Note: the PDK is modified. The flow below ran on ASAP7 with modified .lib files, in which the cells' delays, pin capacitances and power were randomly rescaled. The results are therefore not those of the original ASAP7. The other PDK files (.lef, .gds, wire RC) are unchanged.

### src/rtl/ram_arbiter_if.sv
// ram_arbiter_if -- bundle of the three requester ports and the RAM port of
// the shared-RAM arbiter.
//   Loader port      : i_ld_req, i_ld_addr, i_ld_wr, i_ld_wdata -> o_ld_ack, o_ld_rdata
//   CPU data port    : i_d_req,  i_d_addr,  i_d_wr,  i_d_wdata  -> o_d_ack,  o_d_rdata
//   CPU instr port   : i_i_req,  i_i_addr                       -> o_i_ack,  o_i_rdata
//   Boot hold        : i_ld_hold (blocks D and I grants)
//   RAM port         : o_ram_en, o_ram_addr, o_ram_wr, o_ram_wdata <- i_ram_rdata
//   Status           : o_busy
// Handshake: a requester raises req with addr/wr/wdata and holds them stable
// until its ack; ack is a single-cycle pulse one cycle after the grant and
// rdata is only meaningful (non-zero) in that ack cycle. Dropping req in the
// ack cycle is allowed; holding it is a new request.
// modport slave is the arbiter side, modport master the requester/RAM side.
interface ram_arbiter_if #(
  parameter int AW = 13,
  parameter int DW = 32
);
  logic            i_ld_req;
  logic [AW-1:0]   i_ld_addr;
  logic [DW/8-1:0] i_ld_wr;
  logic [DW-1:0]   i_ld_wdata;
  logic            o_ld_ack;
  logic [DW-1:0]   o_ld_rdata;

  logic            i_d_req;
  logic [AW-1:0]   i_d_addr;
  logic [DW/8-1:0] i_d_wr;
  logic [DW-1:0]   i_d_wdata;
  logic            o_d_ack;
  logic [DW-1:0]   o_d_rdata;

  logic            i_i_req;
  logic [AW-1:0]   i_i_addr;
  logic            o_i_ack;
  logic [DW-1:0]   o_i_rdata;

  logic            i_ld_hold;

  logic            o_ram_en;
  logic [AW-1:0]   o_ram_addr;
  logic [DW/8-1:0] o_ram_wr;
  logic [DW-1:0]   o_ram_wdata;
  logic [DW-1:0]   i_ram_rdata;

  logic            o_busy;

  modport slave (
    input  i_ld_req, i_ld_addr, i_ld_wr, i_ld_wdata,
    output o_ld_ack, o_ld_rdata,
    input  i_d_req, i_d_addr, i_d_wr, i_d_wdata,
    output o_d_ack, o_d_rdata,
    input  i_i_req, i_i_addr,
    output o_i_ack, o_i_rdata,
    input  i_ld_hold,
    output o_ram_en, o_ram_addr, o_ram_wr, o_ram_wdata,
    input  i_ram_rdata,
    output o_busy
  );

  modport master (
    output i_ld_req, i_ld_addr, i_ld_wr, i_ld_wdata,
    input  o_ld_ack, o_ld_rdata,
    output i_d_req, i_d_addr, i_d_wr, i_d_wdata,
    input  o_d_ack, o_d_rdata,
    output i_i_req, i_i_addr,
    input  o_i_ack, o_i_rdata,
    output i_ld_hold,
    input  o_ram_en, o_ram_addr, o_ram_wr, o_ram_wdata,
    output i_ram_rdata,
    input  o_busy
  );
endinterface

### src/rtl/ram_arbiter.sv
// ram_arbiter -- three-port arbiter in front of one single-port synchronous
// RAM (read data one cycle after enable).
//   i_clk       : clock, rising edge
//   i_rst       : asynchronous active-low reset
//   bus         : ram_arbiter_if.slave (loader, CPU data, CPU instr, RAM port)
//   o_dbg_state : FSM state, 0 = IDLE (no ack pending), 1 = ACK (ack pending)
// Grant is combinational on the current requests and drives the RAM port in
// the same cycle. Loader has fixed top priority; D and I share round-robin.
// A port whose ack is being issued this cycle is not eligible, so a req held
// through its ack is re-granted at the earliest one cycle later, while
// another port can use the RAM in that ack cycle.
module ram_arbiter #(
  parameter int AW = 13,
  parameter int DW = 32
) (
  input  logic            i_clk,
  input  logic            i_rst,
  ram_arbiter_if.slave    bus,
  output logic            o_dbg_state
);

  typedef enum logic {ST_IDLE = 1'b0, ST_ACK = 1'b1} state_t;
  typedef enum logic [1:0] {
    PORT_NONE = 2'd0,
    PORT_L    = 2'd1,
    PORT_D    = 2'd2,
    PORT_I    = 2'd3
  } port_t;

  state_t state;
  port_t  ack_port;   // port whose ack is issued while state == ST_ACK
  port_t  grant;
  logic   rr_last_i;  // 1: I won the last D/I grant, so D wins the next tie
  logic   ld_ack_q;
  logic   d_ack_q;
  logic   i_ack_q;

  logic l_ok;
  logic d_ok;
  logic i_ok;

  // Grant selection. Gated by i_rst so nothing reaches the RAM while reset
  // is asserted.
  always_comb begin
    l_ok  = i_rst && bus.i_ld_req
            && !(state == ST_ACK && ack_port == PORT_L);
    d_ok  = i_rst && bus.i_d_req && !bus.i_ld_hold
            && !(state == ST_ACK && ack_port == PORT_D);
    i_ok  = i_rst && bus.i_i_req && !bus.i_ld_hold
            && !(state == ST_ACK && ack_port == PORT_I);
    grant = PORT_NONE;
    if (l_ok)
      grant = PORT_L;
    else if (d_ok && i_ok)
      grant = rr_last_i ? PORT_D : PORT_I;
    else if (d_ok)
      grant = PORT_D;
    else if (i_ok)
      grant = PORT_I;
  end

  // RAM port mux; all zero when nothing is granted. The instruction port is
  // read-only so it never drives write enables or write data.
  always_comb begin
    bus.o_ram_en    = 1'b0;
    bus.o_ram_addr  = '0;
    bus.o_ram_wr    = '0;
    bus.o_ram_wdata = '0;
    case (grant)
      PORT_L: begin
        bus.o_ram_en    = 1'b1;
        bus.o_ram_addr  = bus.i_ld_addr;
        bus.o_ram_wr    = bus.i_ld_wr;
        bus.o_ram_wdata = bus.i_ld_wdata;
      end
      PORT_D: begin
        bus.o_ram_en    = 1'b1;
        bus.o_ram_addr  = bus.i_d_addr;
        bus.o_ram_wr    = bus.i_d_wr;
        bus.o_ram_wdata = bus.i_d_wdata;
      end
      PORT_I: begin
        bus.o_ram_en    = 1'b1;
        bus.o_ram_addr  = bus.i_i_addr;
      end
      default: ;
    endcase
  end

  // Grant/ack tracking FSM with registered ack outputs. Any grant moves to
  // (or stays in) ST_ACK with the granted port recorded; otherwise IDLE.
  always_ff @(posedge i_clk or negedge i_rst) begin
    if (!i_rst) begin
      state     <= ST_IDLE;
      ack_port  <= PORT_NONE;
      rr_last_i <= 1'b1;
      ld_ack_q  <= 1'b0;
      d_ack_q   <= 1'b0;
      i_ack_q   <= 1'b0;
    end else begin
      ld_ack_q <= (grant == PORT_L);
      d_ack_q  <= (grant == PORT_D);
      i_ack_q  <= (grant == PORT_I);
      case (state)
        ST_IDLE: begin
          if (grant != PORT_NONE) begin
            state    <= ST_ACK;
            ack_port <= grant;
          end
        end
        ST_ACK: begin
          if (grant != PORT_NONE) begin
            state    <= ST_ACK;
            ack_port <= grant;
          end else begin
            state    <= ST_IDLE;
            ack_port <= PORT_NONE;
          end
        end
        default: begin
          state    <= ST_IDLE;
          ack_port <= PORT_NONE;
        end
      endcase
      // Loader grants leave the D/I round-robin pointer alone.
      if (grant == PORT_D)
        rr_last_i <= 1'b0;
      else if (grant == PORT_I)
        rr_last_i <= 1'b1;
    end
  end

  always_comb begin
    bus.o_ld_ack   = ld_ack_q;
    bus.o_d_ack    = d_ack_q;
    bus.o_i_ack    = i_ack_q;
    bus.o_ld_rdata = ld_ack_q ? bus.i_ram_rdata : '0;
    bus.o_d_rdata  = d_ack_q  ? bus.i_ram_rdata : '0;
    bus.o_i_rdata  = i_ack_q  ? bus.i_ram_rdata : '0;
    bus.o_busy     = bus.o_ram_en || (state == ST_ACK);
    o_dbg_state    = state;
  end

endmodule

### src/flat_wrapper.sv
// flat-port wrapper written by rule: the top's interface ports become plain ports
module ram_arbiter_flat 
#(
  parameter int AW = 13,
  parameter int DW = 32
)
  (i_clk, i_rst, o_dbg_state, bus_i_ld_req, bus_i_ld_addr, bus_i_ld_wr, bus_i_ld_wdata, bus_o_ld_ack, bus_o_ld_rdata, bus_i_d_req, bus_i_d_addr, bus_i_d_wr, bus_i_d_wdata, bus_o_d_ack, bus_o_d_rdata, bus_i_i_req, bus_i_i_addr, bus_o_i_ack, bus_o_i_rdata, bus_i_ld_hold, bus_o_ram_en, bus_o_ram_addr, bus_o_ram_wr, bus_o_ram_wdata, bus_i_ram_rdata, bus_o_busy);
  ram_arbiter_if #(.AW(AW), .DW(DW)) bus_i ();
  input  logic i_clk;
  input  logic i_rst;
  output logic o_dbg_state;
  input wire logic [$bits(bus_i.i_ld_req)-1:0] bus_i_ld_req;
  input wire logic [$bits(bus_i.i_ld_addr)-1:0] bus_i_ld_addr;
  input wire logic [$bits(bus_i.i_ld_wr)-1:0] bus_i_ld_wr;
  input wire logic [$bits(bus_i.i_ld_wdata)-1:0] bus_i_ld_wdata;
  output wire logic [$bits(bus_i.o_ld_ack)-1:0] bus_o_ld_ack;
  output wire logic [$bits(bus_i.o_ld_rdata)-1:0] bus_o_ld_rdata;
  input wire logic [$bits(bus_i.i_d_req)-1:0] bus_i_d_req;
  input wire logic [$bits(bus_i.i_d_addr)-1:0] bus_i_d_addr;
  input wire logic [$bits(bus_i.i_d_wr)-1:0] bus_i_d_wr;
  input wire logic [$bits(bus_i.i_d_wdata)-1:0] bus_i_d_wdata;
  output wire logic [$bits(bus_i.o_d_ack)-1:0] bus_o_d_ack;
  output wire logic [$bits(bus_i.o_d_rdata)-1:0] bus_o_d_rdata;
  input wire logic [$bits(bus_i.i_i_req)-1:0] bus_i_i_req;
  input wire logic [$bits(bus_i.i_i_addr)-1:0] bus_i_i_addr;
  output wire logic [$bits(bus_i.o_i_ack)-1:0] bus_o_i_ack;
  output wire logic [$bits(bus_i.o_i_rdata)-1:0] bus_o_i_rdata;
  input wire logic [$bits(bus_i.i_ld_hold)-1:0] bus_i_ld_hold;
  output wire logic [$bits(bus_i.o_ram_en)-1:0] bus_o_ram_en;
  output wire logic [$bits(bus_i.o_ram_addr)-1:0] bus_o_ram_addr;
  output wire logic [$bits(bus_i.o_ram_wr)-1:0] bus_o_ram_wr;
  output wire logic [$bits(bus_i.o_ram_wdata)-1:0] bus_o_ram_wdata;
  input wire logic [$bits(bus_i.i_ram_rdata)-1:0] bus_i_ram_rdata;
  output wire logic [$bits(bus_i.o_busy)-1:0] bus_o_busy;
  assign bus_i.i_ld_req = bus_i_ld_req;
  assign bus_i.i_ld_addr = bus_i_ld_addr;
  assign bus_i.i_ld_wr = bus_i_ld_wr;
  assign bus_i.i_ld_wdata = bus_i_ld_wdata;
  assign bus_o_ld_ack = bus_i.o_ld_ack;
  assign bus_o_ld_rdata = bus_i.o_ld_rdata;
  assign bus_i.i_d_req = bus_i_d_req;
  assign bus_i.i_d_addr = bus_i_d_addr;
  assign bus_i.i_d_wr = bus_i_d_wr;
  assign bus_i.i_d_wdata = bus_i_d_wdata;
  assign bus_o_d_ack = bus_i.o_d_ack;
  assign bus_o_d_rdata = bus_i.o_d_rdata;
  assign bus_i.i_i_req = bus_i_i_req;
  assign bus_i.i_i_addr = bus_i_i_addr;
  assign bus_o_i_ack = bus_i.o_i_ack;
  assign bus_o_i_rdata = bus_i.o_i_rdata;
  assign bus_i.i_ld_hold = bus_i_ld_hold;
  assign bus_o_ram_en = bus_i.o_ram_en;
  assign bus_o_ram_addr = bus_i.o_ram_addr;
  assign bus_o_ram_wr = bus_i.o_ram_wr;
  assign bus_o_ram_wdata = bus_i.o_ram_wdata;
  assign bus_i.i_ram_rdata = bus_i_ram_rdata;
  assign bus_o_busy = bus_i.o_busy;
  ram_arbiter #(.AW(AW), .DW(DW)) u_core (.i_clk(i_clk), .i_rst(i_rst), .bus(bus_i), .o_dbg_state(o_dbg_state));
endmodule
### config.mk
export PLATFORM = asap7
export DESIGN_NAME = ram_arbiter_flat
export DESIGN_NICKNAME = d
export VERILOG_FILES = /design/src/rtl/ram_arbiter_if.sv /design/src/rtl/ram_arbiter.sv /design/src/flat_wrapper.sv
export SDC_FILE = /design/constraint.sdc
export NUM_CORES = 1
export LEC_CHECK = 0
export ABC_AREA = 1
export ABC_CLOCK_PERIOD_IN_PS = 260
export BUFFER_PORTS_ARGS = -buffer_cell BUFx2_ASAP7_75t_R
export CORE_ASPECT_RATIO = 1.4
export CORE_MARGIN = 1
export CORE_UTILIZATION = 30
export CORNER = TC
export CTS_CLUSTER_DIAMETER = 10
export CTS_CLUSTER_SIZE = 12
export DETAILED_ROUTE_END_ITERATION = 12
export PLACE_DENSITY = 0.7
export SLEW_MARGIN = 0
export SYNTH_ARGS = -nofsm -noshare
export SYNTH_HDL_FRONTEND = slang
export SYNTH_SLANG_ARGS = --single-unit
export TC_NLDM_LIB_FILES = /design/modified/asap7sc7p5t_AO_RVT_TT_nldm_211120.lib /design/modified/asap7sc7p5t_INVBUF_RVT_TT_nldm_220122.lib /design/modified/asap7sc7p5t_OA_RVT_TT_nldm_211120.lib /design/modified/asap7sc7p5t_SIMPLE_RVT_TT_nldm_211120.lib /design/modified/asap7sc7p5t_SEQ_RVT_TT_nldm_220123.lib
### constraint.sdc
# times in ps, capacitances in fF
create_clock -name i_clk -period 260 [get_ports i_clk]
set_input_delay 26 -clock i_clk [delete_from_list [all_inputs] [get_ports i_clk]]
set_output_delay 26 -clock i_clk [all_outputs]
set_load 3 [all_outputs]
### asap7_excerpts/config.mk
# Excerpt of asap7/config.mk
# The design's config.mk overrides what is set with ?=.
export DONT_USE_CELLS          = *x1p*_ASAP7* *xp*_ASAP7*
export DONT_USE_CELLS          += SDF* ICG*
export IO_PLACER_H             ?= M4
export IO_PLACER_V             ?= M5
export PLACE_DENSITY ?= 0.60
export MIN_ROUTING_LAYER       ?= M2
export MIN_CLK_ROUTING_LAYER   ?= M4
export MAX_ROUTING_LAYER       ?= M7
### asap7_excerpts/tech.lef
# Excerpt of asap7/lef/asap7_tech_1x_201209.lef
LAYER M2
  TYPE ROUTING ;
  DIRECTION HORIZONTAL ;
  WIDTH 0.018 ;
  PITCH 0.045 0.036 ;
END M2
LAYER M3
  TYPE ROUTING ;
  DIRECTION VERTICAL ;
  PITCH 0.036 ;
  WIDTH 0.018 ;
END M3
LAYER M4
  TYPE ROUTING ;
  DIRECTION HORIZONTAL ;
  PITCH 0.048 ;
  WIDTH 0.024 ;
END M4
LAYER M5
  TYPE ROUTING ;
  DIRECTION VERTICAL ;
  PITCH 0.048 ;
  WIDTH 0.024 ;
END M5
LAYER M6
  TYPE ROUTING ;
  DIRECTION HORIZONTAL ;
  PITCH 0.064 ;
  WIDTH 0.032 ;
END M6
LAYER M7
  TYPE ROUTING ;
  DIRECTION VERTICAL ;
  PITCH 0.064 ;
  WIDTH 0.032 ;
  TYPE ROUTING ;
  DIRECTION VERTICAL ;
END M7
# Excerpt of asap7/lef/asap7sc7p5t_28_R_1x_220121a.lef
SITE asap7sc7p5t
  CLASS CORE ;
  SIZE 0.054 BY 0.270 ;
END asap7sc7p5t
### asap7_excerpts/setRC.tcl
# Excerpt of asap7/setRC.tcl
# kohm/um and fF/um, for estimates until the routed wires are extracted.
set_layer_rc -layer M2 -resistance 4.62311E-02 -capacitance 1.84542E-01
set_layer_rc -layer M3 -resistance 3.63251E-02 -capacitance 1.53955E-01
set_layer_rc -layer M4 -resistance 2.03083E-02 -capacitance 1.89434E-01
set_layer_rc -layer M5 -resistance 1.93005E-02 -capacitance 1.71593E-01
set_layer_rc -layer M6 -resistance 1.18619E-02 -capacitance 1.76146E-01
set_layer_rc -layer M7 -resistance 1.25311E-02 -capacitance 1.47030E-01
set_wire_rc -signal -resistance 3.23151E-02 -capacitance 1.73323E-01
set_wire_rc -clock -resistance 5.13971E-02 -capacitance 1.44549E-01
### asap7_excerpts/modified/cells.lib
/* Modified .lib (not the original ASAP7 values) */
/* An excerpt, not the whole library; the values are the modified ones that the flow read. It holds,
   for a selection of cell families, the type with the most instances after synthesis of the first
   run. Some cells of the worst setup path after synthesis of the first run are included. Some of
   that path's arcs have their delay table, with only the index points near the path's slews and
   loads. Further tables are examples, with their first few index points only. Units and nominal
   conditions, the same in each file, are given once. Other cells, attributes and tables are
   omitted. */
/* /design/modified/asap7sc7p5t_INVBUF_RVT_TT_nldm_220122.lib (modified) */
library (asap7sc7p5t_INVBUF_RVT_TT_nldm_211120) {
  delay_model : table_lookup;
  capacitive_load_unit (1,ff);
  leakage_power_unit : "1pW";
  time_unit : "1ps";
  voltage_unit : "1V";
  nom_voltage : 0.7;
  lu_table_template (delay_template_7x7_x1) {
    variable_1 : input_net_transition;
    variable_2 : total_output_net_capacitance;
  }
  cell (BUFx2_ASAP7_75t_R) {
    area : 0.0729;
    leakage_power () {
      value : 72.3058;
    }
    pin (Y) {
      direction : output;
      function : "A";
      max_capacitance : 92.16;
    }
    pin (A) {
      direction : input;
      capacitance : 0.550307;
    }
  }
  cell (BUFx6f_ASAP7_75t_R) {
    area : 0.1458;
    pin (Y) {
      direction : output;
      function : "A";
      max_capacitance : 184.32;
      timing () {
        related_pin : "A";
        timing_sense : positive_unate;
        timing_type : combinational;
        cell_rise (delay_template_7x7_x1) {
          index_1 ("40, 80, 160");
          index_2 ("11.52, 23.04, 46.08");
          values ( \
            "18.8869, 23.6744, 32.9602", \
            "23.0797, 27.8734, 37.1816", \
            "28.7316, 33.5413, 42.8052" \
          );
        }
      }
    }
    pin (A) {
      direction : input;
      capacitance : 1.23896;
    }
  }
  cell (INVx1_ASAP7_75t_R) {
    area : 0.04374;
    leakage_power () {
      value : 30.6953;
    }
    pin (Y) {
      direction : output;
      function : "!A";
      max_capacitance : 46.08;
    }
    pin (A) {
      direction : input;
      capacitance : 0.756312;
    }
  }
  cell (INVx2_ASAP7_75t_R) {
    area : 0.05832;
    pin (Y) {
      direction : output;
      function : "!A";
      max_capacitance : 92.16;
      timing () {
        related_pin : "A";
        timing_sense : negative_unate;
        timing_type : combinational;
        cell_rise (delay_template_7x7_x1) {
          index_1 ("20, 40");
          index_2 ("1.44, 2.88, 5.76");
          values ( \
            "12.2885, 16.4493, 23.0664", \
            "16.5045, 22.2927, 30.8704" \
          );
        }
      }
    }
    pin (A) {
      direction : input;
      capacitance : 1.45523;
    }
  }
}
/* /design/modified/asap7sc7p5t_OA_RVT_TT_nldm_211120.lib (modified) */
library (asap7sc7p5t_OA_RVT_TT_nldm_211120) {
  lu_table_template (delay_template_7x7_x1) {
    variable_1 : input_net_transition;
    variable_2 : total_output_net_capacitance;
  }
  power_lut_template (power_template_7x7_x1) {
    variable_1 : input_transition_time;
    variable_2 : total_output_net_capacitance;
  }
  cell (OAI21x1_ASAP7_75t_R) {
    area : 0.11664;
    leakage_power () {
      value : 86.8527;
    }
    pin (Y) {
      direction : output;
      function : "(!A1 * !A2) + (!B)";
      max_capacitance : 46.08;
      timing () {
        related_pin : "A2";
        timing_sense : negative_unate;
        timing_type : combinational;
        cell_fall (delay_template_7x7_x1) {
          index_1 ("5, 10, 20");
          index_2 ("2.88, 5.76");
          values ( \
            "9.34322, 14.7502", \
            "10.17, 15.5837", \
            "11.7826, 17.1958" \
          );
        }
      }
      internal_power () {
        related_pin : "B";
        when : "(!A1 * A2)";
        rise_power (power_template_7x7_x1) {
          index_1 ("5, 10, 20");
          index_2 ("0.72, 1.44");
          values ( \
            "0.292414, 0.295554", \
            "0.283896, 0.289584", \
            "0.280195, 0.281857" \
          );
        }
      }
    }
    pin (A1) {
      direction : input;
      capacitance : 1.22364;
    }
    pin (A2) {
      direction : input;
      capacitance : 1.04775;
    }
    pin (B) {
      direction : input;
      capacitance : 1.37576;
    }
  }
}
/* /design/modified/asap7sc7p5t_SIMPLE_RVT_TT_nldm_211120.lib (modified) */
library (asap7sc7p5t_SIMPLE_RVT_TT_nldm_211120) {
  lu_table_template (delay_template_7x7_x1) {
    variable_1 : input_net_transition;
    variable_2 : total_output_net_capacitance;
  }
  power_lut_template (power_template_7x7_x1) {
    variable_1 : input_transition_time;
    variable_2 : total_output_net_capacitance;
  }
  cell (AND2x2_ASAP7_75t_R) {
    area : 0.08748;
    leakage_power () {
      value : 110.842;
    }
    pin (Y) {
      direction : output;
      function : "(A * B)";
      max_capacitance : 92.16;
    }
    pin (A) {
      direction : input;
      capacitance : 0.483326;
    }
    pin (B) {
      direction : input;
      capacitance : 0.526322;
    }
  }
  cell (AND3x2_ASAP7_75t_R) {
    area : 0.10206;
    pin (Y) {
      direction : output;
      function : "(A * B * C)";
      max_capacitance : 92.16;
      timing () {
        related_pin : "B";
        timing_sense : positive_unate;
        timing_type : combinational;
        cell_rise (delay_template_7x7_x1) {
          index_1 ("10, 20");
          index_2 ("1.44, 2.88");
          values ( \
            "20.9228, 23.9692", \
            "22.5941, 25.6275" \
          );
        }
      }
    }
    pin (A) {
      direction : input;
      capacitance : 0.590458;
    }
    pin (B) {
      direction : input;
      capacitance : 0.550805;
    }
    pin (C) {
      direction : input;
      capacitance : 0.584114;
    }
  }
  cell (NAND2x1_ASAP7_75t_R) {
    area : 0.08748;
    leakage_power () {
      value : 61.1278;
    }
    pin (Y) {
      direction : output;
      function : "(!A) + (!B)";
      max_capacitance : 46.08;
      internal_power () {
        related_pin : "B";
        rise_power (power_template_7x7_x1) {
          index_1 ("5, 10, 20");
          index_2 ("0.72, 1.44, 2.88");
          values ( \
            "0.25788, 0.268139, 0.276447", \
            "0.247735, 0.255772, 0.265069", \
            "0.237699, 0.243814, 0.253078" \
          );
        }
      }
    }
    pin (A) {
      direction : input;
      capacitance : 0.841656;
    }
    pin (B) {
      direction : input;
      capacitance : 0.841781;
    }
  }
  cell (NAND2x2_ASAP7_75t_R) {
    area : 0.1458;
    pin (Y) {
      direction : output;
      function : "(!A) + (!B)";
      max_capacitance : 92.16;
      timing () {
        related_pin : "B";
        timing_sense : negative_unate;
        timing_type : combinational;
        cell_rise (delay_template_7x7_x1) {
          index_1 ("10, 20");
          index_2 ("5.76, 11.52");
          values ( \
            "20.7602, 33.2852", \
            "24.6255, 37.0959" \
          );
        }
      }
    }
    pin (A) {
      direction : input;
      capacitance : 1.63374;
    }
    pin (B) {
      direction : input;
      capacitance : 1.73359;
    }
  }
  cell (NOR2x1_ASAP7_75t_R) {
    area : 0.08748;
    leakage_power () {
      value : 59.0852;
    }
    pin (Y) {
      direction : output;
      function : "(!A * !B)";
      max_capacitance : 46.08;
      internal_power () {
        related_pin : "B";
        rise_power (power_template_7x7_x1) {
          index_1 ("5, 10, 20");
          index_2 ("0.72, 1.44");
          values ( \
            "0.271416, 0.276736", \
            "0.262811, 0.270996", \
            "0.256903, 0.261264" \
          );
        }
      }
    }
    pin (A) {
      direction : input;
      capacitance : 1.01137;
    }
    pin (B) {
      direction : input;
      capacitance : 1.02735;
    }
  }
  cell (NOR2x2_ASAP7_75t_R) {
    area : 0.1458;
    pin (Y) {
      direction : output;
      function : "(!A * !B)";
      max_capacitance : 92.16;
      timing () {
        related_pin : "B";
        timing_sense : negative_unate;
        timing_type : combinational;
        cell_rise (delay_template_7x7_x1) {
          index_1 ("10, 20, 40");
          index_2 ("1.44, 2.88, 5.76");
          values ( \
            "8.70404, 11.3286, 16.4116", \
            "10.9368, 14.0888, 19.1732", \
            "13.924, 18.0362, 24.5951" \
          );
        }
      }
    }
    pin (A) {
      direction : input;
      capacitance : 1.9501;
    }
    pin (B) {
      direction : input;
      capacitance : 2.07134;
    }
  }
  cell (OR2x2_ASAP7_75t_R) {
    area : 0.08748;
    leakage_power () {
      value : 100.625;
    }
    pin (Y) {
      direction : output;
      function : "(A) + (B)";
      max_capacitance : 92.16;
      timing () {
        related_pin : "A";
        timing_sense : positive_unate;
        timing_type : combinational;
        cell_rise (delay_template_7x7_x1) {
          index_1 ("5, 10, 20");
          index_2 ("1.44, 2.88");
          values ( \
            "12.3355, 14.5847", \
            "13.5117, 15.7716", \
            "15.7567, 17.9874" \
          );
        }
      }
    }
    pin (A) {
      direction : input;
      capacitance : 0.557389;
    }
    pin (B) {
      direction : input;
      capacitance : 0.57284;
    }
  }
  cell (TIEHIx1_ASAP7_75t_R) {
    area : 0.04374;
    leakage_power () {
      value : 0.605015;
    }
    pin (H) {
      direction : output;
      function : "1";
    }
  }
}
/* /design/modified/asap7sc7p5t_SEQ_RVT_TT_nldm_220123.lib (modified) */
library (asap7sc7p5t_SEQ_RVT_TT_nldm_220123) {
  lu_table_template (delay_template_7x7) {
    variable_1 : input_net_transition;
    variable_2 : total_output_net_capacitance;
  }
  cell (DFFASRHQNx1_ASAP7_75t_R) {
    area : 0.37908;
    leakage_power () {
      value : 187.561;
    }
    pin (QN) {
      direction : output;
      function : "IQN";
      max_capacitance : 46.08;
      timing () {
        related_pin : "CLK";
        timing_sense : non_unate;
        timing_type : rising_edge;
        cell_fall (delay_template_7x7) {
          index_1 ("5, 10, 20");
          index_2 ("5.76, 11.52, 23.04");
          values ( \
            "49.1936, 62.3786, 86.0326", \
            "50.2484, 63.4363, 87.0879", \
            "52.3, 65.489, 89.1411" \
          );
        }
      }
    }
    pin (CLK) {
      direction : input;
      capacitance : 0.388835;
    }
    pin (D) {
      direction : input;
      capacitance : 0.47181;
    }
    pin (RESETN) {
      direction : input;
      capacitance : 0.621424;
    }
    pin (SETN) {
      direction : input;
      capacitance : 0.906738;
    }
    ff (IQN,IQNN) {
      clear : "!SETN";
      clocked_on : "CLK";
      next_state : "!D";
      preset : "!RESETN";
    }
  }
}
# results with the modified .lib
==> Word-level counts from Yosys, hierarchy flattened <==
Cells that the tools add are included.
W data, S select, Z words.
{ "totals": {"register_bits": 7, "latch_bits": 0, "ram_bits": 0, "romBits": 0, "in_bits": 149, "output_inout_bits": 151, "word_cells": 52, "n_memories": 0} }
{ "classes": {"n_addsub": 0, "n_mul": 0, "n_div": 0, "order_cmp": 0, "eq_ne": 7, "n_shift": 0, "mux": 18, "bitwise": 1, "n_reduce_logical": 20} }
{ "ops": {"columns": ["operator", "count"], "rows": [
  ["$mux W32", 3],
  ["$pmux W32 S2", 1],
  ["$pmux W13 S3", 1],
  ["$logic_and A1 B1 Y1", 12],
  ["$mux W2", 6],
  ["$eq A2 B2 Y1 const B", 4],
  ["$pmux W4 S2", 1],
  ["$mux W1", 5],
  ["$eq A2 B1 Y1 const B", 2],
  ["$logic_not A1 Y1", 4],
  ["$pmux W2 S2", 1],
  ["$reduce_bool A2 Y1", 2],
  ["$reduce_or A3 Y1", 1],
  ["$ne A2 B1 Y1 const B", 1],
  ["$logic_or A1 B1 Y1", 1],
  ["$not A1 Y1", 1]
]} }

==> Longest topological paths before layout <==
Gate-level depths: netlist of the first run.
{ "logic_depth": {"ltp_word": 12, "ltp_mapped": 8, "ltp_nobuf": 7} }

==> Worst setup path before layout of the first run <==
Ideal clock, no wire load.
{ "synth_timing": {"path_type": "register to output", "start": "register u_core.ack_port[1]", "end": "output bus_o_ram_addr[0]", "arrival_ps": 176.0, "required_time_ps": 234.0, "setup_slack_ps": 58.0, "path_stages_with_launch": 9, "path_buffers": 1, "path_cell_list": "DFFASRHQNx1 INVx2 AND3x2 NOR2x2 NOR2x2 NOR2x2 NAND2x2 BUFx6f OAI21x1"} }
{ "synth_via": {"elab_chain_len": 10, "word_cells_on_any_way": 21, "classes_between": "eq/ne (6); mux (5); reduce/logical (10)"} }
{ "synth_lines": {"columns": ["item", "line_no", "text"], "rows": [
  ["start: declaration", "ram_arbiter.sv:31", "port_t ack_port;"],
  ["start signal: assignment", "ram_arbiter.sv:108", "ack_port <= grant;"],
  ["start signal: assignment", "ram_arbiter.sv:114", "ack_port <= grant;"],
  ["$eq A2 B2 Y1", "ram_arbiter.sv:50", "&& !(state == ST_ACK && ack_port == PORT_I);"],
  ["$logic_and A1 B1 Y1", "ram_arbiter.sv:50", null],
  ["$logic_not A1 Y1", "ram_arbiter.sv:50", null],
  ["$logic_and A1 B1 Y1", "ram_arbiter.sv:50", null],
  ["$mux W2", "ram_arbiter.sv:58", "else if (i_ok)"],
  ["$mux W2", "ram_arbiter.sv:56", "else if (d_ok)"],
  ["$mux W2", "ram_arbiter.sv:54", "else if (d_ok && i_ok)"],
  ["$mux W2 (*)", "ram_arbiter.sv:52", "if (l_ok)"],
  ["$eq A2 B2 Y1 / $eq A2 B1 Y1 (equally long branches)", "ram_arbiter.sv:69", "case (grant)"],
  ["$pmux W13 S3 (*)", "ram_arbiter.sv:69", null],
  ["end: declaration", "flat_wrapper.sv:30", "output wire logic [$bits(bus_i.o_ram_addr)-1:0] bus_o_ram_addr;"]
]} }
Every way passes the cells marked *; elsewhere a longest branch is shown, timed or not.

==> Final worst setup path of the first run <==
{ "layout_timing": {"start": "register u_core.state, in the netlist u_core.o_dbg_state", "end": "output bus_o_ram_wdata[24]"} }
{ "layout_via": {"elab_chain_len": 9, "word_cells_on_any_way": 17, "classes_between": "eq/ne (2); mux (5); reduce/logical (10)"} }
{ "layout_lines": {"columns": ["item", "line_no", "text"], "rows": [
  ["start: declaration", "ram_arbiter.sv:30", "state_t state;"],
  ["start signal: assignment", "ram_arbiter.sv:94", "state <= ST_IDLE;"],
  ["start signal: assignment", "ram_arbiter.sv:107", "state <= ST_ACK;"],
  ["start signal: assignment", "ram_arbiter.sv:113", "state <= ST_ACK;"],
  ["$logic_and A1 B1 Y1", "ram_arbiter.sv:50", null],
  ["$logic_not A1 Y1", "ram_arbiter.sv:50", null],
  ["$logic_and A1 B1 Y1", "ram_arbiter.sv:50", null],
  ["$mux W2", "ram_arbiter.sv:58", null],
  ["$mux W2", "ram_arbiter.sv:56", null],
  ["$mux W2", "ram_arbiter.sv:54", null],
  ["$mux W2 (*)", "ram_arbiter.sv:52", null],
  ["$eq A2 B2 Y1 / $eq A2 B1 Y1 (equally long branches)", "ram_arbiter.sv:69", null],
  ["$pmux W32 S2 (*)", "ram_arbiter.sv:69", null],
  ["end: declaration", "flat_wrapper.sv:32", "output wire logic [$bits(bus_i.o_ram_wdata)-1:0] bus_o_ram_wdata;"]
]} }
Marked as above.

==> The excerpt's cells in the synthesized netlist of the first run <==
{ "synth_cell_usage": {"columns": ["cell_type", "count", "total_area_um2"], "rows": [
  ["NOR2x1", 98, 8.573],
  ["INVx1", 98, 4.287],
  ["OAI21x1", 52, 6.065],
  ["NAND2x1", 52, 4.549],
  ["BUFx2", 20, 1.458],
  ["DFFASRHQNx1", 7, 2.654],
  ["BUFx6f", 5, 0.729],
  ["NOR2x2", 5, 0.729],
  ["AND2x2", 5, 0.437],
  ["NAND2x2", 2, 0.292],
  ["OR2x2", 2, 0.175],
  ["INVx2", 2, 0.117],
  ["AND3x2", 1, 0.102],
  ["TIEHIx1", 1, 0.044],
  ["other types (8)", 21, 3.616],
  ["all cells", 371, 33.826]
]} }

==> Slew, load and delay along the worst setup path after synthesis of the first run <==
Ideal clock, no wire load.
{ "synth_path_start": {"path_type": "register to output", "launch_clock_arrival_ps": 0.0} }
{ "synth_arcs": {"columns": ["cell_type", "pins", "edges", "input_slew_ps", "fanout", "load_fF", "arc_delay_ps"], "rows": [
  ["DFFASRHQNx1", "CLK to QN", "rise to fall", 0.0, 4, 5.94, 48.5],
  ["INVx2", "A to Y", "fall to rise", 35.1, 2, 1.19, 14.5],
  ["AND3x2", "B to Y", "rise to rise", 16.0, 1, 2.07, 23.3],
  ["NOR2x2", "B to Y", "rise to fall", 12.5, 2, 2.71, 10.7],
  ["NOR2x2", "B to Y", "fall to rise", 15.9, 2, 3.31, 13.7],
  ["NOR2x2", "B to Y", "rise to fall", 18.0, 2, 2.76, 12.3],
  ["NAND2x2", "B to Y", "fall to rise", 13.7, 5, 6.19, 23.1],
  ["BUFx6f", "A to Y", "rise to rise", 40.1, 10, 11.58, 18.9],
  ["OAI21x1", "A2 to Y", "rise to fall", 13.1, 1, 3.00, 10.9]
]} }
{ "synth_path_end": {"arrival_ps": 176.0, "required_time_ps": 234.0, "setup_slack_ps": 58.0} }

# results with the modified .lib
==> flow_metrics.tcl, run 1 <==
set metrics [dict create \
    min_period_ps 253 \
    cts_buffers 3 \
    yosys.area_share.simple 0.447 \
    syn_avg_cell_area_sq_um 0.0912 \
    drc 0 \
    die-area_sq_um 160 \
    die_w_um 11.0 \
    clockBufferDepth 2 \
    synth_compound_area_frac 0.271 \
    synth_cell_type_count 22 \
    ios 300 \
    core_sq_um 111 \
    p_clk_frac 0.107 \
    hold_class "in -> async" \
    pwr-share-comb 0.799 \
    synth_top_area_frac 0.253 \
    p_int_uw 153 \
    power.switching_uw 161 \
    nNetsFinal 821 \
    leakage_nw 30.7 \
    worstMarginPinSlew_ps 85.8 \
    drtAntennaViolNets 0 \
    wl_per_cell_um 1.56 \
    yosysWarnings 1 \
    synth-main-ff-cell "DFFASRHQNx1" \
    grt_use_m2 0.163 \
    syn-cell-area_sq_um 33.8 \
    netlist_instances 371 \
    crit_type "reg -> out" \
    end_kind "output pin" \
    drt_iter0_drc 29 \
    die_h_um 14.6 \
    rr_worst_depth 6 \
    diodes 0 \
    synth.top_cells.by_area "NOR2x1 25%, OAI21x1 18%, NAND2x1 13%, INVx1 13%, OA31x2 8.4%" \
    gp_congestion 0.609 \
    start_util 0.306 \
    drt_wl_total_um 1190 \
    worstPathMaxFanout 36 \
    synth-xor-area-share 0 \
    setup_violations 0 \
    fmax_mhz 3960 \
    row_count 46 \
    outcome "finished, final reports clean" \
    vias 3906 \
    io_buffers 299 \
    ff2ff_setup_slack_ps 86 \
    required_ps 234 \
    cts_tree "built" \
    hpwl_um 1090 \
    finalSetupTns_ps 0 \
    setup_ws_ps 7.38 \
    p_sw_frac 0.512 \
    skew_ps 0.617 \
    seqPwrFrac 0.094 \
    viasPerCell 5.12 \
    yosysTopAreaCell "NOR2x1" \
    peakVddDrop_mv 2.01 \
    worstSetupStartpointType "flip-flop" \
    rsz0062_at_grt "false" \
    async_flop_share 1.00 \
    crit_arrival_ps 227 \
    p_per_area_nw_per_um2 5370 \
    cts_sinks 7 \
    drtPass1Iterations 4 \
    clkTransAtPathRegs_ps 7 \
    grt_max_degree 39 \
    seq_area_frac_synth 0.0784 \
    hold_viol_final 0 \
    drv_cap 0 \
    slew_headroom 0.732 \
    htree_levels 1 \
    grtUsageTotal 0.0878 \
    use_m4 0.0693 \
    syn2layout_area_growth_pct 72.5 \
    place_ws_ps 31.9 \
    synthAdderAreaFrac 0 \
    drv_slew 0 \
    synthTopCellsByCount "98 x INVx1, 98 x NOR2x1, 52 x NAND2x1, 52 x OAI21x1, 20 x BUFx2" \
    grt_pass1_wl_um 1860 \
    cts_root_buf "BUFx4" \
    drive_above_1_share 0.526 \
    first_global_vias 3958 \
    grt_use_m3 0.165 \
    synth_comb_area_leader "simple AND/OR/NAND/NOR gates" \
    min_period_over_period 0.972 \
    top_usage_layer "M3" \
    clock_latency_ps 27 \
    ys_seq_elements 7 \
    grt_overflow 0 \
]
[layer usage]
metal | vias up | wire (um)
M1 | 1662 | -
M7 | - | 0
M4 | 108 | 223
M3 | 354 | 496
M5 | 0 | 94
M6 | 0 | 0
M2 | 1782 | 378
[area by class of cell]
cell class,instances,area (sq um)
inverters,102,4.56
fillers,626,52.3
multi-input cells,235,24.3
tie cells,7,0.306
repair buffers,316,23.5
well taps,92,2.68
clock buffers,4,0.379
flip-flops and latches,7,2.65
[critical path, stage by stage, from the launching register on]
cell and delay, ps:
DFFASRHQNx1 43, INVx4 14, AND3x2 23, NOR2x2 11, NOR2x2 14, NOR2x2 12, NAND2x2 16, BUFx8 20
OAI21x1 11, BUFx2 15
[repair_timing]
action | in CTS | in global routing
endpoints found under the hold margin | 6 | 0
setup buffers | 0 | 8
setup endpoints to repair | 0 | 31
resized for setup | 0 | 1
hold buffers | 1 | 0
[metrics by stage]
stage | cell area [sq um] | utilization | total power, mW | instances | hold slack, ps
5_1_grt | 58.3 | 0.527 | 0.327 | 763 | 8.42
4_1_cts | 57.6 | 0.521 | 0.312 | 755 | 8.02
3_5_place_dp | 57.2 | 0.517 | 0.277 | 750 | 27.2
6_report | 58.3 | 0.527 | 0.313 | 763 | 7.62
2_1_floorplan | 34.1 | - | 0.190 | 377 | 9.73
3_3_place_gp | 57.2 | 0.517 | 0.275 | 750 | 27.1
[power groups by stage]
| stage | sequential, mW | clock [mW] | combinational (mW) |
|---|---|---|---|
| 3_5_place_dp | 0.0308 | 0 | 0.246 |
| 6_report | 0.0293 | 0.0335 | 0.251 |
| 5_1_grt | 0.0296 | 0.0354 | 0.262 |
| 3_3_place_gp | 0.0306 | 0 | 0.244 |
| 4_1_cts | 0.0305 | 0.0339 | 0.247 |
| 2_1_floorplan | 0.0304 | 0 | 0.159 |
[state kept, by name, indices dropped and copies added, names as in the netlist]
| name | count |
|---|---|
| u_core.ack_port | 2 |
| u_core.bus.o_d_ack | 1 |
| u_core.bus.o_i_ack | 1 |
| u_core.bus.o_ld_ack | 1 |
| u_core.o_dbg_state | 1 |
| u_core.rr_last_i | 1 |
[kinds of logic (layout without fill, tap and decap cells)]
family          Yosys count  in the layout
other cells               1              7
simple gates            168            168
compound gates           67             67
buf+inv                 128            422
flops                     7              7
[cell usage in the layout (no fill, tap or decap), drive strengths merged]
| master | Yosys | routed |
|---|---|---|
| INV | 102 | 102 |
| OAI22 | 1 | 1 |
| OA31 | 13 | 13 |
| OR3 | 2 | 2 |
| AND3 | 1 | 1 |
| NOR2 | 103 | 103 |
| AND2 | 5 | 5 |
| OR2 | 2 | 2 |
| DFFASRHQN | 7 | 7 |
| OA21 | 1 | 1 |
| NAND2 | 54 | 54 |
| OR4 | 1 | 1 |
| TIEHI | 1 | 7 |
| OAI21 | 52 | 52 |
| BUF | 26 | 320 |
[path summary, 6_finish.rpt]
kind | startpoint | end
worst min-delay path | i_rst | u_core.bus.o_i_ack$_DFF_PN0_
worst max register to register | u_core.o_dbg_state$_DFF_PN0_ | u_core.ack_port[0]$_DFFE_PN0P_
max in group asynchronous | i_rst | u_core.rr_last_i$_DFFE_PN1P_
worst min register to register | u_core.ack_port[1]$_DFFE_PN0P_ | u_core.ack_port[1]$_DFFE_PN0P_
min in group i_clk | bus_i_ld_req | u_core.bus.o_ld_ack$_DFF_PN0_
worst max-delay path | u_core.o_dbg_state$_DFF_PN0_ | bus_o_ram_wdata[24]
No activity file was read; power rests on OpenSTA's default activity.
==> inputs of run 2 (changes only) <==
--- a/config.mk
+++ b/config.mk
@@ -7,7 +7,7 @@
 export LEC_CHECK = 0
 export ABC_AREA = 1
 export ABC_CLOCK_PERIOD_IN_PS = 260
-export BUFFER_PORTS_ARGS = -buffer_cell BUFx2_ASAP7_75t_R
+export BUFFER_PORTS_ARGS = -buffer_cell BUFx4_ASAP7_75t_R
 export CORE_ASPECT_RATIO = 1.4
 export CORE_MARGIN = 1
 export CORE_UTILIZATION = 30
# results with the modified .lib
==> run 2 against run 1 <==
Sequential share of layout area decreased by 0.55 points. Setup slack got worse by 2.4 ps. Clock power about the same. Largest power group unchanged. Combinational power increased by 16%. Cell count decreased by 0.92%. Largest cell class is now buffers.
==> flow_metrics.tcl, run 2 (synthesis results as in run 1) <==
set metrics [dict create \
    cts_sinks 7 \
    first_global_vias 4037 \
    end_kind "output pin" \
    worstPathMaxFanout 20 \
    p_clk_frac 0.094 \
    nNetsFinal 814 \
    vias 3885 \
    gp_congestion 0.617 \
    report.power.total_uw 354 \
    place_ws_ps 28.6 \
    grt_max_degree 39 \
    layout_commonest_cell "BUFx4" \
    syn2layout_area_growth_pct 96.4 \
    drv_cap 0 \
    skew_ps 0.513 \
    fmax_mhz 3920 \
    finalSetupTns_ps 0 \
    drive_above_1_share 0.521 \
    die_h_um 14.6 \
    start_util 0.306 \
    worstSetupStartpointType "flip-flop" \
    worstMarginPinSlew_ps 78.5 \
    setup_ws_ps 4.96 \
    drtPass1Iterations 2 \
    drc 0 \
    grt_overflow 0 \
    cts_buffers 3 \
    clkTransAtPathRegs_ps 7 \
    min_period_ps 255 \
    drtAntennaViolNets 0 \
    finish.instance_area_sq_um 66.4 \
    clockBufferDepth 2 \
    rsz0062_at_grt "false" \
    p_sw_frac 0.453 \
    ios 300 \
    clock_latency_ps 27 \
    crit_type "reg -> out" \
    min_period_over_period 0.981 \
    wl_per_cell_um 1.67 \
    dp_cells 750 \
    cts_root_buf "BUFx4" \
    dpl_cell_area_sq_um 65.9 \
    final_cell_mix "302 x BUFx4, 98 x INVx1, 98 x NOR2x1" \
    fillers 644 \
    seqPwrFrac 0.083 \
    setup_violations 0 \
    p_int_uw 194 \
    row_count 46 \
    layout.cells.non_filler 756 \
    core_sq_um 111 \
    die-area_sq_um 160 \
    hold_class "in -> async" \
    cts_tree "built" \
    grtUsageTotal 0.0925 \
    required_ps 234 \
    hpwl_um 1160 \
    crit_arrival_ps 229 \
    top_register "u_core.ack_port" \
    power.switching_uw 160 \
    grt_pass1_wl_um 1930 \
    die_w_um 11.0 \
    largest_reg_flops 2 \
    leakage_nw 40.5 \
    outcome "finished, final reports clean" \
    drt_wl_total_um 1260 \
    diodes 0 \
    drt_iter0_drc 55 \
    io_buffers 299 \
    hold_viol_final 0 \
    htree_levels 1 \
    pwr-share-comb 0.823 \
    cts_resized 0 \
    viasPerCell 5.14 \
    p_per_area_nw_per_um2 5330 \
    drv_slew 0 \
    peakVddDrop_mv 1.80 \
    slew_headroom 0.755 \
]
## run 2: critical path, stage by stage (launching register included)
cell and delay (ps):
DFFASRHQNx1 43, OR2x2 22, NOR2x2 12, NOR2x2 15, NOR2x2 15, NOR2x2 13
NAND2x2 16, BUFx3 27, OAI21x1 10, BUFx4 17
## run 2: metal layers
layer	global-route usage	wire length (um)	up-vias
M1	-	-	1648
M2	0.158	372	1757
M3	0.169	520	366
M4	0.0923	270	112
M5	0.0384	96	2
M6	0	0	0
M7	0	0	-
## run 2: through the flow
step	hold slack, ps	util
final	9.29	0.600
after floorplan	9.73	-
after CTS	9.12	0.599
after global placement	28.0	0.595
after detailed placement	28.1	0.595
after global routing	9.62	0.600
## run 2: what timing repair did
action | 4_1_cts | 5_1_grt
hold buffers | 1 | 0
endpoints found under the setup margin | 0 | 39
endpoints found under the hold margin | 5 | 0
setup buffers | 0 | 1
## run 2: area by class of cell
| type | instances | area (sq um) | share of cell area |
|---|---|---|---|
| Clock buffer | 4 | 0.379 | 0.00571 |
| Inverter | 102 | 4.56 | 0.0687 |
| Multi-Input combinational cell | 235 | 24.3 | 0.366 |
| Sequential cell | 7 | 2.65 | 0.0399 |
| Tap cell | 92 | 2.68 | 0.0404 |
| Tie cell | 7 | 0.306 | 0.00461 |
| Timing Repair Buffer | 309 | 31.6 | 0.475 |
## run 2: power by group through the flow
| stage | Combinational, mW | Clock, mW | Sequential, mW |
|---|---|---|---|
| 2_1_floorplan | 0.159 | 0 | 0.0304 |
| 5_1_grt | 0.303 | 0.0350 | 0.0297 |
| 3_3_place_gp | 0.289 | 0 | 0.0307 |
| 4_1_cts | 0.292 | 0.0336 | 0.0305 |
| 6_report | 0.291 | 0.0334 | 0.0294 |
| 3_5_place_dp | 0.291 | 0 | 0.0308 |
## run 2: final timing paths
kind,startpoint,end,slack [ps],cells after the start
worst max-delay path,u_core.o_dbg_state$_DFF_PN0_,bus_o_ram_addr[12],5,9
worst min register to register,u_core.ack_port[1]$_DFFE_PN0P_,u_core.ack_port[1]$_DFFE_PN0P_,47,2
worst min-delay path,i_rst,u_core.rr_last_i$_DFFE_PN1P_,9,2
worst max register to register,u_core.o_dbg_state$_DFF_PN0_,u_core.bus.o_d_ack$_DFF_PN0_,79,8
min in group i_clk,bus_i_ld_req,u_core.bus.o_ld_ack$_DFF_PN0_,42,3
max in group asynchronous,i_rst,u_core.rr_last_i$_DFFE_PN1P_,238,2
==> inputs of run 3 (changes only) <==
--- a/config.mk
+++ b/config.mk
@@ -16,6 +16,7 @@
 export CTS_CLUSTER_SIZE = 12
 export DETAILED_ROUTE_END_ITERATION = 12
 export PLACE_DENSITY = 0.7
+export RECOVER_POWER = 50
 export SLEW_MARGIN = 0
 export SYNTH_ARGS = -nofsm -noshare
 export SYNTH_HDL_FRONTEND = slang
# results with the modified .lib
==> run 3 against run 2 <==
Setup slack hardly changed. Clock power is essentially flat. Cell count stayed put. Sequential power is essentially flat. Critical path type unchanged. First-iteration DRC count is 1.8% lower. Power barely moved.
==> flow_metrics.tcl, run 3 (synthesis results as in run 1) <==
set metrics [dict create \
    outcome "finished, final reports clean" \
    min_period_ps 255 \
    io_buffers 299 \
    htree_levels 1 \
    rsz0062_at_grt "false" \
    hold_viol_final 0 \
    gp_congestion 0.617 \
    hold_class "in -> async" \
    worstPathMaxFanout 20 \
    drive_above_1_share 0.521 \
    diodes 0 \
    peakVddDrop_mv 1.81 \
    crit_type "reg -> out" \
    nNetsFinal 814 \
    hpwl_um 1160 \
    drc 0 \
    critPathLaunch "u_core.o_dbg_state$_DFF_PN0_" \
    first_global_vias 4037 \
    cts_sinks 7 \
    drtAntennaViolNets 0 \
    drv_cap 0 \
    die-area_sq_um 160 \
    critPathMaxStageDelay_ps 43 \
    grt_pass1_wl_um 1930 \
    wl_m4_um 270 \
    place_ws_ps 28.6 \
    ios 300 \
    dr_wl_m3_um 523 \
    worstMarginPinSlew_ps 110 \
    clkTransAtPathRegs_ps 7 \
    final_cell_mix "302 x BUFx4, 98 x INVx1, 98 x NOR2x1" \
    cts_root_buf "BUFx4" \
    layout_commonest_cell "BUFx4" \
    crit_arrival_ps 229 \
    p_per_area_nw_per_um2 5330 \
    start_util 0.306 \
    whs_ps 9.29 \
    fillers 642 \
    die_h_um 14.6 \
    grt_overflow 0 \
    skew_ps 0.513 \
    largest_reg_flops 2 \
    vias 3884 \
    clockBufferDepth 2 \
    crit_top_cell "NOR2x2" \
    core_sq_um 111 \
    wl_per_cell_um 1.67 \
    end_kind "output pin" \
    worstSetupStartpointType "flip-flop" \
    die_w_um 11.0 \
    drtPass1Iterations 2 \
    clock_latency_ps 27 \
    drt_iter0_drc 54 \
    dp_cells 750 \
    cts_tree "built" \
    slew_headroom 0.655 \
    crit_chain "OR2x2, NOR2x2, NOR2x2, NOR2x2, NOR2x2, NAND2x2, BUFx3, OAI21x1, BUFx4" \
    grt_max_degree 39 \
    setup_ws_ps 4.98 \
    viasPerCell 5.14 \
    slowest_stage "DFFASRHQNx1" \
    drv_slew 0 \
    row_count 46 \
    min_period_over_period 0.981 \
    m2_length_um 371 \
    top_register "u_core.ack_port" \
    setup_violations 0 \
    finalSetupTns_ps 0 \
    r2r-start "u_core.o_dbg_state$_DFF_PN0_" \
    syn2layout_area_growth_pct 96.2 \
    cts_buffers 3 \
    required_ps 234 \
    grtUsageTotal 0.0925 \
    drt_wl_total_um 1260 \
    ff2ff_setup_slack_ps 79 \
    leakage_nw 40.4 \
    layout.cells.non_filler 756 \
    fmax_mhz 3920 \
]
==> run 3: timing repair <==
action | in CTS | in global routing
setup endpoints to repair | 0 | 39
endpoints found under the hold margin | 5 | 0
setup buffers | 0 | 1
resized for setup | 0 | 0
hold buffers | 1 | 0
==> run 3: power by group <==
group | switching (mW) | internal [mW]
clock network | 0.0106 | 0.0227
logic | 0.146 | 0.145
registers | 0.00357 | 0.0258
total | 0.160 | 0.194
==> run 3: final cells by class <==
class	instances	area [sq um]	share of cell area
tie	7	0.306	0.00461
timing repair buffer	309	31.5	0.475
inverter	102	4.56	0.0688
tap	92	2.68	0.0404
clock buffer	4	0.379	0.00571
multi-input combinational	235	24.3	0.366
sequential	7	2.65	0.0400
==> run 3: final timing paths <==
check                           cells past startpoint                              to
worst max-delay path                                9              bus_o_ram_addr[12]
worst min-delay path                                2    u_core.rr_last_i$_DFFE_PN1P_
worst max register to register                      8    u_core.bus.o_d_ack$_DFF_PN0_
worst min register to register                      2  u_core.ack_port[1]$_DFFE_PN0P_
min in group i_clk                                  3   u_core.bus.o_ld_ack$_DFF_PN0_
max in group asynchronous                           2    u_core.rr_last_i$_DFFE_PN1P_
==> run 3: routing by layer <==
layer	track usage	vias to the layer above	share of wire
M3	0.169	366	0.41
M4	0.0923	112	0.21
M1	-	1648	-
M5	0.0384	2	0.076
M6	0	0	0
M2	0.158	1756	0.29
M7	0	-	0
==> run 3: through the flow <==
step	utilization	total power, mW	area [sq um]
final	0.600	0.354	66.4
after CTS	0.599	0.356	66.3
after global routing	0.600	0.367	66.4
after global placement	0.595	0.320	65.9
after detailed placement	0.595	0.322	65.9
after floorplan	-	0.190	34.1
==> run 3: critical path, delay by kind of cell, from the launching register on <==
| family | cells | cell delay [ps] |
|---|---|---|
| and+or+nand+nor | 6 | 94 |
| AOI/OAI and AO/OA | 1 | 10 |
| DFF | 1 | 43 |
| buffers and inverters | 2 | 44 |
